This design was run with a modified .lib file in place of the original IHP SG13G2 PDK's. Gate delays, capacitances and power were changed (see the excerpt below), so these are not the results of the original IHP SG13G2. The PDK's .lef, .gds and wire RC files are unchanged.

File: config.mk
export PLATFORM = ihp-sg13g2
export DESIGN_NAME = bit_stream_deserializer
export DESIGN_NICKNAME = d
export VERILOG_FILES = /design/src/rtl/bit_stream_pkg.sv /design/src/rtl/bit_stream_deserializer.sv
export SDC_FILE = /design/constraint.sdc
export NUM_CORES = 1
export LEC_CHECK = 0
export ABC_AREA = 1
export BUFFER_PORTS_ARGS = -buffer_cell sg13g2_buf_4
export CORE_ASPECT_RATIO = 1.1
export CORE_MARGIN = 20
export CORE_UTILIZATION = 58
export DETAILED_ROUTE_END_ITERATION = 7
export LIB_FILES = /design/modified/sg13g2_stdcell_typ_1p20V_25C.lib
export PLACE_DENSITY = 0.87
export SYNTH_ARGS = -nofsm -noshare
export SYNTH_HDL_FRONTEND = slang
export SYNTH_SLANG_ARGS = --single-unit
File: constraint.sdc
create_clock -name clk_i -period 1.95 [get_ports clk_i]
set_clock_uncertainty 0.2 [all_clocks]
set_input_delay 0.39 -clock clk_i [delete_from_list [all_inputs] [get_ports clk_i]]
set_output_delay 0.39 -clock clk_i [all_outputs]
set_load 0.1 [all_outputs]
File: src/rtl/bit_stream_pkg.sv
`default_nettype none
// ============================================================================
// Module      : bit_stream_pkg
// Description : Shared width default and state encoding for the bit-stream
//               deserializer.
// Revision    : 1.0 - initial release
// ============================================================================
package bit_stream_pkg;

  localparam int DEFAULT_WIDTH = 32;

  typedef enum logic [0:0] {
    IDLE = 1'b0,
    FILL = 1'b1
  } state_t;

endpackage : bit_stream_pkg
`default_nettype wire

File: src/rtl/bit_stream_deserializer.sv
`default_nettype none
// ============================================================================
// Module      : bit_stream_deserializer
// Description : Collects serial bits MSB-first into WIDTH-bit words; emits a
//               full word or a flushed, left-aligned partial word.
// Revision    : 1.0 - initial release
// ============================================================================
module bit_stream_deserializer
  import bit_stream_pkg::*;
#(
  parameter int WIDTH = DEFAULT_WIDTH
) (
  input  logic                    clk_i,
  input  logic                    srst_i,
  input  logic                    data_i,
  input  logic                    data_val_i,
  input  logic                    flush_i,
  output logic [WIDTH-1:0]        deser_data_o,
  output logic [$clog2(WIDTH):0]  deser_len_o,
  output logic                    deser_data_val_o,
  output logic                    busy_o
);

  localparam int                CW         = $clog2(WIDTH);
  localparam int                LW         = CW + 1;
  localparam logic [CW-1:0]     C_CNT_LAST = CW'(WIDTH - 1);
  localparam logic [WIDTH-1:0]  C_MSB      = {1'b1, {(WIDTH-1){1'b0}}};

  state_t             r_state;
  logic [CW-1:0]      r_cnt;
  logic [WIDTH-1:0]   r_shift;

  logic [WIDTH-1:0]   r_data;
  logic [LW-1:0]      r_len;
  logic               r_data_val;
  logic               r_busy;

  state_t             w_state_nxt;
  logic [CW-1:0]      w_cnt_nxt;
  logic [WIDTH-1:0]   w_shift_nxt;
  logic [WIDTH-1:0]   w_shift_acc;
  logic [WIDTH-1:0]   w_bit_mask;
  logic [LW-1:0]      w_len_post;
  logic               w_emit;

  // State register: counter, shift register and FSM state move together.
  always_ff @(posedge clk_i) begin
    if (srst_i) begin
      r_state <= IDLE;
      r_cnt   <= '0;
      r_shift <= '0;
    end else begin
      r_state <= w_state_nxt;
      r_cnt   <= w_cnt_nxt;
      r_shift <= w_shift_nxt;
    end
  end

  // Each bit is written straight into its final MSB-first slot, so the word is
  // already left-aligned and the unwritten low bits stay zero.
  always_comb begin
    w_bit_mask  = C_MSB >> r_cnt;
    w_shift_acc = r_shift;
    if (data_val_i) begin
      w_shift_acc = data_i ? (r_shift | w_bit_mask) : (r_shift & ~w_bit_mask);
    end
    w_cnt_nxt   = w_emit ? '0 : (r_cnt + CW'(data_val_i));
    w_shift_nxt = w_emit ? '0 : w_shift_acc;
    w_state_nxt = (w_cnt_nxt != '0) ? FILL : IDLE;
  end

  // The post-acceptance count includes a bit arriving alongside flush_i.
  always_comb begin
    w_len_post = LW'(r_cnt) + LW'(data_val_i);
    w_emit     = (data_val_i && (r_cnt == C_CNT_LAST)) ||
                 (flush_i && ((r_state == FILL) || data_val_i));
  end

  always_ff @(posedge clk_i) begin
    if (srst_i) begin
      r_data     <= '0;
      r_len      <= '0;
      r_data_val <= 1'b0;
      r_busy     <= 1'b0;
    end else begin
      r_data_val <= w_emit;
      r_busy     <= (w_state_nxt == FILL);
      if (w_emit) begin
        r_data <= w_shift_acc;
        r_len  <= w_len_post;
      end
    end
  end

  assign deser_data_o     = r_data;
  assign deser_len_o      = r_len;
  assign deser_data_val_o = r_data_val;
  assign busy_o           = r_busy;

endmodule : bit_stream_deserializer
`default_nettype wire

File: ihp-sg13g2_excerpts/config.mk
# Excerpt of ihp-sg13g2/config.mk
# The design's config.mk overrides what is set with ?=.
export DONT_USE_CELLS += \
sg13g2_lgcp_1 \
sg13g2_sighold \
sg13g2_slgcp_1 \
sg13g2_dfrbp_2
export IO_PLACER_V ?= Metal2
export IO_PLACER_H ?= Metal3
export MIN_ROUTING_LAYER    ?= Metal2
export MAX_ROUTING_LAYER    ?= Metal5
File: ihp-sg13g2_excerpts/tech.lef
# Excerpt of ihp-sg13g2/lef/sg13g2_tech.lef
LAYER Metal1
  TYPE ROUTING ;
  DIRECTION HORIZONTAL ;
  PITCH 0.42 ;
  WIDTH 0.16 ;
END Metal1
LAYER Metal2
  TYPE ROUTING ;
  DIRECTION VERTICAL ;
  PITCH 0.48 ;
  WIDTH 0.20 ;
END Metal2
LAYER Metal3
  TYPE ROUTING ;
  DIRECTION HORIZONTAL ;
  PITCH 0.42 ;
  WIDTH 0.20 ;
END Metal3
LAYER Metal4
  TYPE ROUTING ;
  DIRECTION VERTICAL ;
  PITCH 0.48 ;
  WIDTH 0.20 ;
END Metal4
LAYER Metal5
  TYPE ROUTING ;
  DIRECTION HORIZONTAL ;
  PITCH 0.42 ;
  WIDTH 0.20 ;
END Metal5
# Excerpt of ihp-sg13g2/lef/sg13g2_stdcell.lef
SITE CoreSite
  CLASS CORE ;
  SIZE 0.48 BY 3.78 ;
END CoreSite
File: ihp-sg13g2_excerpts/setRC.tcl
# Excerpt of ihp-sg13g2/setRC.tcl
# Resistance in kohm and capacitance in pF, per um of wire. Final timing uses extracted values instead.
set_layer_rc -layer Metal2 -resistance 2.53519E-03 -capacitance 1.69121E-04
set_layer_rc -layer Metal3 -resistance 1.54329E-03 -capacitance 1.82832E-04
set_layer_rc -layer Metal4 -resistance 6.31424E-04 -capacitance 1.66454E-04
set_layer_rc -layer Metal5 -resistance 6.84051E-04 -capacitance 8.57431E-05
set_wire_rc -signal -resistance 2.07259E-03 -capacitance 1.73072E-04
set_wire_rc -clock -resistance 2.48603E-03 -capacitance 1.44812E-04
File: ihp-sg13g2_excerpts/modified/cells.lib
/* Modified .lib (not the original IHP SG13G2 values) */
/* An excerpt, not the whole library; the values are the modified ones that the flow read. Cells:
   for some kinds of gate, the type with the most instances after synthesis. Some cells of the worst
   setup path after layout are included. Some of that path's arcs have their delay table, with only
   the index points near the path's slews and loads. Where several tables fit an arc's edges, the
   slowest sets its delay; tables that set no delay on this path are left out. The other tables are
   samples, cut to their first index points. Other cells, attributes and tables are omitted. */
/* /design/modified/sg13g2_stdcell_typ_1p20V_25C.lib (modified) */
library (sg13g2_stdcell_typ_1p20V_25C) {
  delay_model : table_lookup;
  capacitive_load_unit (1,pf);
  leakage_power_unit : "1pW";
  time_unit : "1ns";
  voltage_unit : "1V";
  nom_voltage : 1.2;
  power_lut_template (POWER_7x7ds1) {
    variable_1 : input_transition_time;
    variable_2 : total_output_net_capacitance;
  }
  lu_table_template (TIMING_DELAY_7x7ds1) {
    variable_1 : input_net_transition;
    variable_2 : total_output_net_capacitance;
  }
  power_lut_template (passive_POWER_7x1ds1) {
    variable_1 : input_transition_time;
  }
  cell (sg13g2_a21oi_1) {
    area : 9.072;
    cell_leakage_power : 139.662;
    pin (Y) {
      direction : "output";
      function : "!((A1*A2)+B1)";
      timing () {
        related_pin : "B1";
        timing_sense : negative_unate;
        timing_type : combinational;
        when : "(A1 * !A2)";
        cell_rise (TIMING_DELAY_7x7ds1) {
          index_1 ("0.0186, 0.0966");
          index_2 ("0.001, 0.0234");
          values ( \
            "0.0336314, 0.13519", \
            "0.0543204, 0.16197" \
          );
        }
      }
      internal_power () {
        related_pin : "B1";
        rise_power (POWER_7x7ds1) {
          index_1 ("0.0186, 0.0966, 0.174");
          index_2 ("0.001, 0.0234");
          values ( \
            "0.0020284, 0.00243311", \
            "0.00197463, 0.00220801", \
            "0.00211392, 0.00213877" \
          );
        }
      }
    }
    pin (A1) {
      direction : "input";
      capacitance : 0.00379754;
      rise_capacitance : 0.00376226;
      fall_capacitance : 0.00383282;
    }
    pin (A2) {
      direction : "input";
      capacitance : 0.00384236;
      rise_capacitance : 0.00390073;
      fall_capacitance : 0.00378398;
    }
    pin (B1) {
      direction : "input";
      capacitance : 0.00362665;
      rise_capacitance : 0.00371549;
      fall_capacitance : 0.00353782;
    }
  }
  cell (sg13g2_buf_1) {
    area : 7.2576;
    cell_leakage_power : 155.547;
    pin (X) {
      direction : "output";
      function : "A";
    }
    pin (A) {
      direction : "input";
      capacitance : 0.00255763;
      rise_capacitance : 0.00259078;
      fall_capacitance : 0.00252448;
    }
  }
  cell (sg13g2_buf_2) {
    area : 9.072;
    pin (X) {
      direction : "output";
      function : "A";
      timing () {
        related_pin : "A";
        timing_sense : positive_unate;
        timing_type : combinational;
        cell_fall (TIMING_DELAY_7x7ds1) {
          index_1 ("0.0186, 0.0966, 0.174, 0.3294");
          index_2 ("0.001, 0.0468, 0.078");
          values ( \
            "0.0689839, 0.138502, 0.178208", \
            "0.109981, 0.180968, 0.22077", \
            "0.136936, 0.210075, 0.25005", \
            "0.174962, 0.253478, 0.293388" \
          );
        }
      }
    }
    pin (A) {
      direction : "input";
      capacitance : 0.00295976;
      rise_capacitance : 0.00300919;
      fall_capacitance : 0.00291034;
    }
  }
  cell (sg13g2_buf_4) {
    area : 14.5152;
    pin (X) {
      direction : "output";
      function : "A";
      timing () {
        related_pin : "A";
        timing_sense : positive_unate;
        timing_type : combinational;
        cell_fall (TIMING_DELAY_7x7ds1) {
          index_1 ("0.0186, 0.0966");
          index_2 ("0.001, 0.0936");
          values ( \
            "0.0705624, 0.14311", \
            "0.112825, 0.186512" \
          );
        }
      }
    }
    pin (A) {
      direction : "input";
      capacitance : 0.00418343;
      rise_capacitance : 0.0043609;
      fall_capacitance : 0.00400597;
    }
  }
  cell (sg13g2_dfrbpq_1) {
    area : 48.9888;
    cell_leakage_power : 571.778;
    pin (Q) {
      direction : "output";
      function : "IQ";
      timing () {
        related_pin : "CLK";
        timing_sense : non_unate;
        timing_type : rising_edge;
        cell_rise (TIMING_DELAY_7x7ds1) {
          index_1 ("0.0186, 0.0966");
          index_2 ("0.001, 0.0234, 0.039");
          values ( \
            "0.126613, 0.17946, 0.214546", \
            "0.157045, 0.210359, 0.245539" \
          );
        }
      }
    }
    pin (CLK) {
      direction : "input";
      capacitance : 0.00354519;
      rise_capacitance : 0.00380077;
      fall_capacitance : 0.00324701;
      internal_power () {
        rise_power (passive_POWER_7x1ds1) {
          index_1 ("0.0186, 0.0966, 0.174");
          values ( \
            "0.0150236, 0.0144983, 0.0145342" \
          );
        }
      }
    }
    pin (D) {
      direction : "input";
      capacitance : 0.00181711;
      rise_capacitance : 0.0018042;
      fall_capacitance : 0.00183004;
    }
    pin (RESET_B) {
      direction : "input";
      capacitance : 0.00651092;
      rise_capacitance : 0.00652364;
      fall_capacitance : 0.00650033;
    }
    ff (IQ,IQN) {
      clear : "RESET_B'";
      clocked_on : "CLK";
      next_state : "D";
    }
  }
  cell (sg13g2_dlygate4sd3_1) {
    area : 16.3296;
    pin (X) {
      direction : "output";
      function : "A";
      timing () {
        related_pin : "A";
        timing_sense : positive_unate;
        timing_type : combinational;
        cell_fall (TIMING_DELAY_7x7ds1) {
          index_1 ("0.0186, 0.0966, 0.174");
          index_2 ("0.001, 0.0234, 0.039");
          values ( \
            "0.405591, 0.493869, 0.538474", \
            "0.454345, 0.542595, 0.586617", \
            "0.495186, 0.583508, 0.628187" \
          );
        }
      }
    }
    pin (A) {
      direction : "input";
      capacitance : 0.00169698;
      rise_capacitance : 0.00167597;
      fall_capacitance : 0.001718;
    }
  }
  cell (sg13g2_inv_1) {
    area : 5.4432;
    cell_leakage_power : 61.1131;
    pin (Y) {
      direction : "output";
      function : "!(A)";
      timing () {
        related_pin : "A";
        timing_sense : negative_unate;
        timing_type : combinational;
        cell_rise (TIMING_DELAY_7x7ds1) {
          index_1 ("0.0186, 0.0966");
          index_2 ("0.001, 0.0234, 0.039");
          values ( \
            "0.0195365, 0.0806521, 0.12173", \
            "0.0378417, 0.12101, 0.163725" \
          );
        }
      }
    }
    pin (A) {
      direction : "input";
      capacitance : 0.00324022;
      rise_capacitance : 0.0032987;
      fall_capacitance : 0.00318175;
    }
  }
  cell (sg13g2_nand2_1) {
    area : 7.2576;
    cell_leakage_power : 100.745;
    pin (Y) {
      direction : "output";
      function : "!(A*B)";
      internal_power () {
        related_pin : "B";
        rise_power (POWER_7x7ds1) {
          index_1 ("0.0186, 0.0966, 0.174");
          index_2 ("0.001, 0.0234");
          values ( \
            "0.00230178, 0.00247588", \
            "0.00212177, 0.00231524", \
            "0.00225905, 0.00224248" \
          );
        }
      }
    }
    pin (A) {
      direction : "input";
      capacitance : 0.00346312;
      rise_capacitance : 0.00351317;
      fall_capacitance : 0.00341306;
    }
    pin (B) {
      direction : "input";
      capacitance : 0.00357374;
      rise_capacitance : 0.00371524;
      fall_capacitance : 0.00343224;
    }
  }
  cell (sg13g2_nand3_1) {
    area : 9.072;
    pin (Y) {
      direction : "output";
      function : "!(A*B*C)";
      timing () {
        related_pin : "B";
        timing_sense : negative_unate;
        timing_type : combinational;
        cell_fall (TIMING_DELAY_7x7ds1) {
          index_1 ("0.0186, 0.0966");
          index_2 ("0.039, 0.0648");
          values ( \
            "0.219682, 0.339619", \
            "0.246897, 0.366975" \
          );
        }
      }
    }
    pin (A) {
      direction : "input";
      capacitance : 0.00345572;
      rise_capacitance : 0.00349889;
      fall_capacitance : 0.00341256;
    }
    pin (B) {
      direction : "input";
      capacitance : 0.00361139;
      rise_capacitance : 0.00373789;
      fall_capacitance : 0.00348488;
    }
    pin (C) {
      direction : "input";
      capacitance : 0.003575;
      rise_capacitance : 0.0037203;
      fall_capacitance : 0.00342971;
    }
  }
  cell (sg13g2_nor2_1) {
    area : 7.2576;
    cell_leakage_power : 87.0697;
    pin (Y) {
      direction : "output";
      function : "!(A+B)";
      timing () {
        related_pin : "A";
        timing_sense : negative_unate;
        timing_type : combinational;
        cell_rise (TIMING_DELAY_7x7ds1) {
          index_1 ("0.0186, 0.0966, 0.174");
          index_2 ("0.001, 0.0234");
          values ( \
            "0.039431, 0.162542", \
            "0.061674, 0.191798", \
            "0.0737599, 0.217324" \
          );
        }
      }
    }
    pin (A) {
      direction : "input";
      capacitance : 0.00343597;
      rise_capacitance : 0.00340376;
      fall_capacitance : 0.00346817;
    }
    pin (B) {
      direction : "input";
      capacitance : 0.00329854;
      rise_capacitance : 0.00338183;
      fall_capacitance : 0.00321523;
    }
  }
  cell (sg13g2_o21ai_1) {
    area : 9.072;
    cell_leakage_power : 195.026;
    pin (Y) {
      direction : "output";
      function : "!((A1+A2)*B1)";
      timing () {
        related_pin : "A1";
        timing_sense : negative_unate;
        timing_type : combinational;
        cell_rise (TIMING_DELAY_7x7ds1) {
          index_1 ("0.0186, 0.0966");
          index_2 ("0.001, 0.0234, 0.039");
          values ( \
            "0.05481, 0.183374, 0.271407", \
            "0.0781856, 0.209946, 0.298211" \
          );
        }
      }
    }
    pin (A1) {
      direction : "input";
      capacitance : 0.003911;
      rise_capacitance : 0.00401845;
      fall_capacitance : 0.00380355;
    }
    pin (A2) {
      direction : "input";
      capacitance : 0.0038751;
      rise_capacitance : 0.00409195;
      fall_capacitance : 0.00365825;
    }
    pin (B1) {
      direction : "input";
      capacitance : 0.00372317;
      rise_capacitance : 0.00382756;
      fall_capacitance : 0.00361878;
    }
  }
  cell (sg13g2_tiehi) {
    area : 7.2576;
    cell_leakage_power : 80.1312;
    pin (L_HI) {
      direction : "output";
      function : "1";
    }
  }
}
The following results are with the modified .lib, not the original.
# Word-level counts from Yosys, hierarchy flattened
# Cells that the tools add are included.
[word_totals]
mem_bits_ro = 0
regBits = 77
memories = 0
mem_bits_rw = 0
latch_bits = 0
inputBits = 5
word_cells = 23
[op_classes]
bitwise_logic = 3
n_lt_le_gt_ge = 0
multipliers = 0
muxes = 4
div = 0
n_eq_ne = 1
reduce_logical = 6
add_sub_neg = 2
n_shift = 1
[ops]
columns = ["cell", "n"]
rows = [
  ["$mux W32", 2],
  ["$and A32 B32 Y32", 1],
  ["$not A32 Y32", 1],
  ["$or A32 B32 Y32", 1],
  ["$shr A32 B5 Y32 const A", 1],
  ["$add A5 B1 Y6", 1],
  ["$add A5 B1 Y5", 1],
  ["$eq A5 B5 Y1 const B", 1],
  ["$mux W5", 1],
  ["$reduce_bool A5 Y1", 1],
  ["$logic_and A1 B1 Y1", 2],
  ["$logic_or A1 B1 Y1", 2],
  ["$reduce_or A2 Y1", 1],
  ["$mux W1", 1],
]

# Logic depth before layout (Yosys ltp)
[depth]
word_depth = 6
mapped_depth = 10

# Least setup slack after synthesis
# No wires, ideal clock.
[synth_path]
path_kind = "input -> register"
start = "input data_i"
end = "register r_data[21], in the netlist deser_data_o[21]"
stages = 6
path_buffers = 2
t_arrival_ns = 1.015
slack_ns = 0.639
setup_time_ns = 0.096
cell_sequence = "buf_1 buf_1 nand4_1 nand2_1 nand2_1 nand2_1"
[synth_via]
elab_chain_cells = 2
[synth_lines]
columns = ["element", "line", "text"]
rows = [
  ["start: declaration", "bit_stream_deserializer.sv:15", "input logic data_i,"],
  ["$mux W32", "bit_stream_deserializer.sv:65", "w_shift_acc = data_i ? (r_shift | w_bit_mask) : (r_shift & ~w_bit_mask);"],
  ["$mux W32", "bit_stream_deserializer.sv:64", "if (data_val_i) begin"],
  ["end signal: assignment", "bit_stream_deserializer.sv:89", "r_data <= w_shift_acc;"],
  ["end: declaration", "bit_stream_deserializer.sv:33", "logic [WIDTH-1:0] r_data;"],
]
# Every way passes these cells.
# A chain may end at the register's enable or synchronous reset.

# Final worst setup path
[layout_path]
start = "input srst_i"
end = "register r_shift[7]"
[layout_via]
elab_chain_cells = 1
[layout_lines]
columns = ["element", "line", "text"]
rows = [
  ["start: declaration", "bit_stream_deserializer.sv:14", "input logic srst_i,"],
  ["$reduce_or A2 Y1 (no line)", "n/a", ""],
  ["end signal: assignment", "bit_stream_deserializer.sv:55", "r_shift <= w_shift_nxt;"],
  ["end: declaration", "bit_stream_deserializer.sv:31", "logic [WIDTH-1:0] r_shift;"],
]
# Every way passes these cells.

# The excerpt's cells in the synthesized netlist
[synth_cells_by_type]
columns = ["cell_type", "n", "total_area_um2"]
rows = [
  ["nand2_1", 161, 1168.5],
  ["dfrbpq_1", 77, 3772.1],
  ["nand3_1", 31, 281.2],
  ["a21oi_1", 30, 272.2],
  ["nor2_1", 15, 108.9],
  ["buf_1", 12, 87.1],
  ["inv_1", 10, 54.4],
  ["buf_2", 9, 81.6],
  ["o21ai_1", 7, 63.5],
  ["buf_4", 1, 14.5],
  ["tiehi", 1, 7.3],
  ["types not in the excerpt (8)", 79, 947.1],
  ["all cells", 433, 6858.4],
]

# Cell delays on the worst setup path of the routed design
# Loads are pin plus wire capacitance. Wire resistance can move a delay away from a plain table lookup.
[layout_launch]
path_kind = "input -> register"
input_arrival_ns = 0.3900
[layout_arcs]
columns = ["cell_type", "pins", "edge_in_out", "wire_delay_in_ns", "in_slew_ns", "output_load_pF", "cell_delay_ns", "t_out_ns"]
rows = [
  ["dlygate4sd3_1", "A -> X", "fall -> fall", 0.0000, 0.0001, 0.0052, 0.4105, 0.8005],
  ["buf_4", "A -> X", "fall -> fall", 0.0000, 0.0484, 0.0253, 0.1056, 0.9062],
  ["inv_1", "A -> Y", "fall -> rise", 0.0007, 0.0382, 0.0233, 0.0903, 0.9972],
  ["nand3_1", "B -> Y", "rise -> fall", 0.0002, 0.0958, 0.0414, 0.2572, 1.2545],
  ["buf_2", "A -> X", "fall -> fall", 0.0003, 0.2818, 0.0434, 0.2338, 1.4886],
  ["buf_2", "A -> X", "fall -> fall", 0.0005, 0.0961, 0.0259, 0.1481, 1.6372],
  ["a21oi_1", "B1 -> Y", "fall -> rise", 0.0004, 0.0597, 0.0056, 0.0661, 1.7037],
]
[layout_capture]
t_arrival_ns = 1.7038
t_required_ns = 2.0556
slack_ns = 0.3518

The following results are with the modified .lib, not the original.
==> impl_metrics.yaml <==
timing:
  max_freq_mhz: 626
  drv_slew: 0
  setup_tns_ps: 0
  rsz0062_at_grt: "false"
  setup_violations: 0
  slew_headroom: 0.842
  hold_viol: 0
  period_needed_ps: 1600
  worst-slew-pin-transition_ps: 396
  timing.final.crit_share: 0.820
  drv_fanout: 1
clock_network:
  h-tree-depth: 4
  path_clk_slew_ps: 40
  cts.repair.resized: 0
  cts_made_buffers: 17
  clk_path_buf_depth: 2
  clock_latency_ps: 410
  clock_sinks: 77
  clockRootBuffer: "buf_4"
  cts_tree: "built"
floorplanning:
  std_cell_rows: 29
  io_pins: 45
  fp.dieW_um: 144
  start_util: 0.606
  die_area_um2: 22100
  num_tap_cells: 0
  die_h_um: 154
  core-area_um2: 11300
routing:
  ant_nets: 0
  drt-initial-drc-count: 215
  totalWireLength_mm: 12.6
  vias: 3401
  drc: 0
  dr.pass1.iters: 4
  wl_per_cell_um: 21.3
  viasPerCell: 5.76
power_and_ir_drop:
  pwr-share-comb: 0.038
  p_int_uw: 3400
  peakVddDrop_v: 0.00574
  pwr-share-clk: 0.232
  switching_power_uw: 590
  sequentialPowerShare: 0.731
  leakage_uw: 0.297
  powerDensity_nw_per_um2: 473
  netSwitchingFraction: 0.148
synthesis:
  ys_ff_latch: 77
  ys_seq_area_frac: 0.550
  synth_warnings: 1
  synth_cells: 433
  ys_top_cells_by_area: "dfrbpq_1 55%, nand2_1 17%, nand4_1 8.6%"
  synth.distinct_cells: 19
  syn_area_per_cell_um2: 15.8
  netlist.area_leader.share: 0.550
  synth_top_area_cell: "dfrbpq_1"
  netlist_area_um2: 6860
  ys.flop_type: "dfrbpq_1"
place:
  dp_hpwl_mm: 9.73
  gp_congestion: 0.504
  dpl_cell_area_um2: 8000
  io_buffers: 44
critical_path:
  crit_chain: "dlygate4sd3_1 > buf_4 > inv_1 > nand3_1 > buf_2 > buf_2 > a21oi_1"
  path_class: "input pin to flip-flop"
  start_kind: "input pin"
  arrival_ps: 1700
  critPathMostFrequentCell: "buf_2"
  slowest_stage: "dlygate4sd3_1"
  crit_path_max_fanout: 8
  required_ps: 2060
  critPathMaxStageDelay_ps: 410
  cp-end-kind: "flip-flop"
finish:
  final_common_cell: "nand2_1"
  antenna_cells: 0
  drive_above_1_share: 0.120
  final_cell_mix: "161 x nand2_1, 77 x dfrbpq_1, 77 x tiehi, 54 x nand4_1, 46 x buf_4"
  design_area_um2: 8440
  fin_nets: 594
  syn_to_final_growth_pct: 23.1
global_route:
  antenna_found_initial: 0
  grtUsageTotal: 0.0820
  grt_pass1_wl_mm: 20.5
  grt_start_max_net_pins: 17
  grt_pass1_vias: 3404
  overflow: 0
flow_run:
  drv_cap: 0
outcome:
  status: "finished with violations"
  violations: "max-fanout violations"
hold_path:
  min-delay-path-class: "flip-flop to flip-flop"
-- synth_stat cells, types with 7 or more instances --
library cell,n
nand2_1,161
dfrbpq_1,77
nand4_1,54
nand3_1,31
a21oi_1,30
nor2_1,15
buf_1,12
inv_1,10
buf_2,9
buf_8,9
nor2b_1,8
o21ai_1,7
-- area by class of cell --
cell class,count,area [µm²]
multi-input combinational,312,2610
sequential,77,3770
clock inverter,3,16.3
tie,77,559
clock buffer,17,392
timing repair buffer,92,1020
inverter,12,68.9
fill,521,2870
-- metrics by stage --
stage	setup slack [ps]	utilization	hold slack [ps]	std cells	total power [µW]
after global placement	267	0.707	25.7	568	3090
after detailed placement	234	0.707	29.3	568	3100
after CTS	384	0.746	38.8	590	4000
after floorplan	639	-	22.8	509	3070
final	352	0.746	36.0	590	3990
after global routing	324	0.746	51.8	590	4080
-- final timing paths --
path                                    start                      endpoint  slack (ps)  cells after the start
hold / removal    deser_len_o[1]$_SDFFE_PP0P_   deser_len_o[1]$_SDFFE_PP0P_          40                      2
setup reg to reg          r_cnt[0]$_SDFF_PP0_  deser_data_o[5]$_SDFFE_PP0P_         460                      8
hold reg to reg   deser_len_o[1]$_SDFFE_PP0P_   deser_len_o[1]$_SDFFE_PP0P_          40                      2
setup / recovery                       srst_i         r_shift[7]$_SDFF_PP0_         350                      7
-- kinds of logic (layout without fill, tap and decap cells) --
family,after synthesis,in the layout,share of synthesized area
other cells,1,77,0.00106
compound gates,37,37,0.0489
buf+inv,43,124,0.0677
simple gates,275,275,0.332
flops,77,77,0.550
-- worst max-delay path, delay by kind of cell --
family	cells	cell delay (ps)
AOI/OAI and AO/OA	1	70
and+or+nand+nor	1	260
buffers and inverters	5	990
-- sequential cells by signal, summed over array words and instances (netlist names) --
| register | count |
|---|---|
| r_shift | 32 |
| busy_o | 1 |
| deser_len_o | 6 |
| r_cnt | 5 |
| deser_data_val_o | 1 |
| deser_data_o | 32 |
-- power by group through the flow --
stage / registers (µW) / logic [µW] / clock network (µW)
global placement: 2950 / 140 / 0
detailed placement: 2960 / 143 / 0
CTS: 2920 / 145 / 941
floorplan: 2970 / 97.6 / 0
finish: 2920 / 150 / 925
global route: 2910 / 163 / 1000
-- layer usage --
| layer | wire, µm | track usage |
|---|---|---|
| Metal2 | 6330 | 0.205 |
| Metal3 | 5520 | 0.129 |
| Metal4 | 708 | 0.00144 |
| Metal5 | 5 | 0 |
-- repair_timing --
item                                   in CTS  in global routing
hold buffers                                2                  0
endpoints found under the hold margin       3                  0
setup buffers                               0                  0
Note: power is estimated with default switching activity, not from simulation.
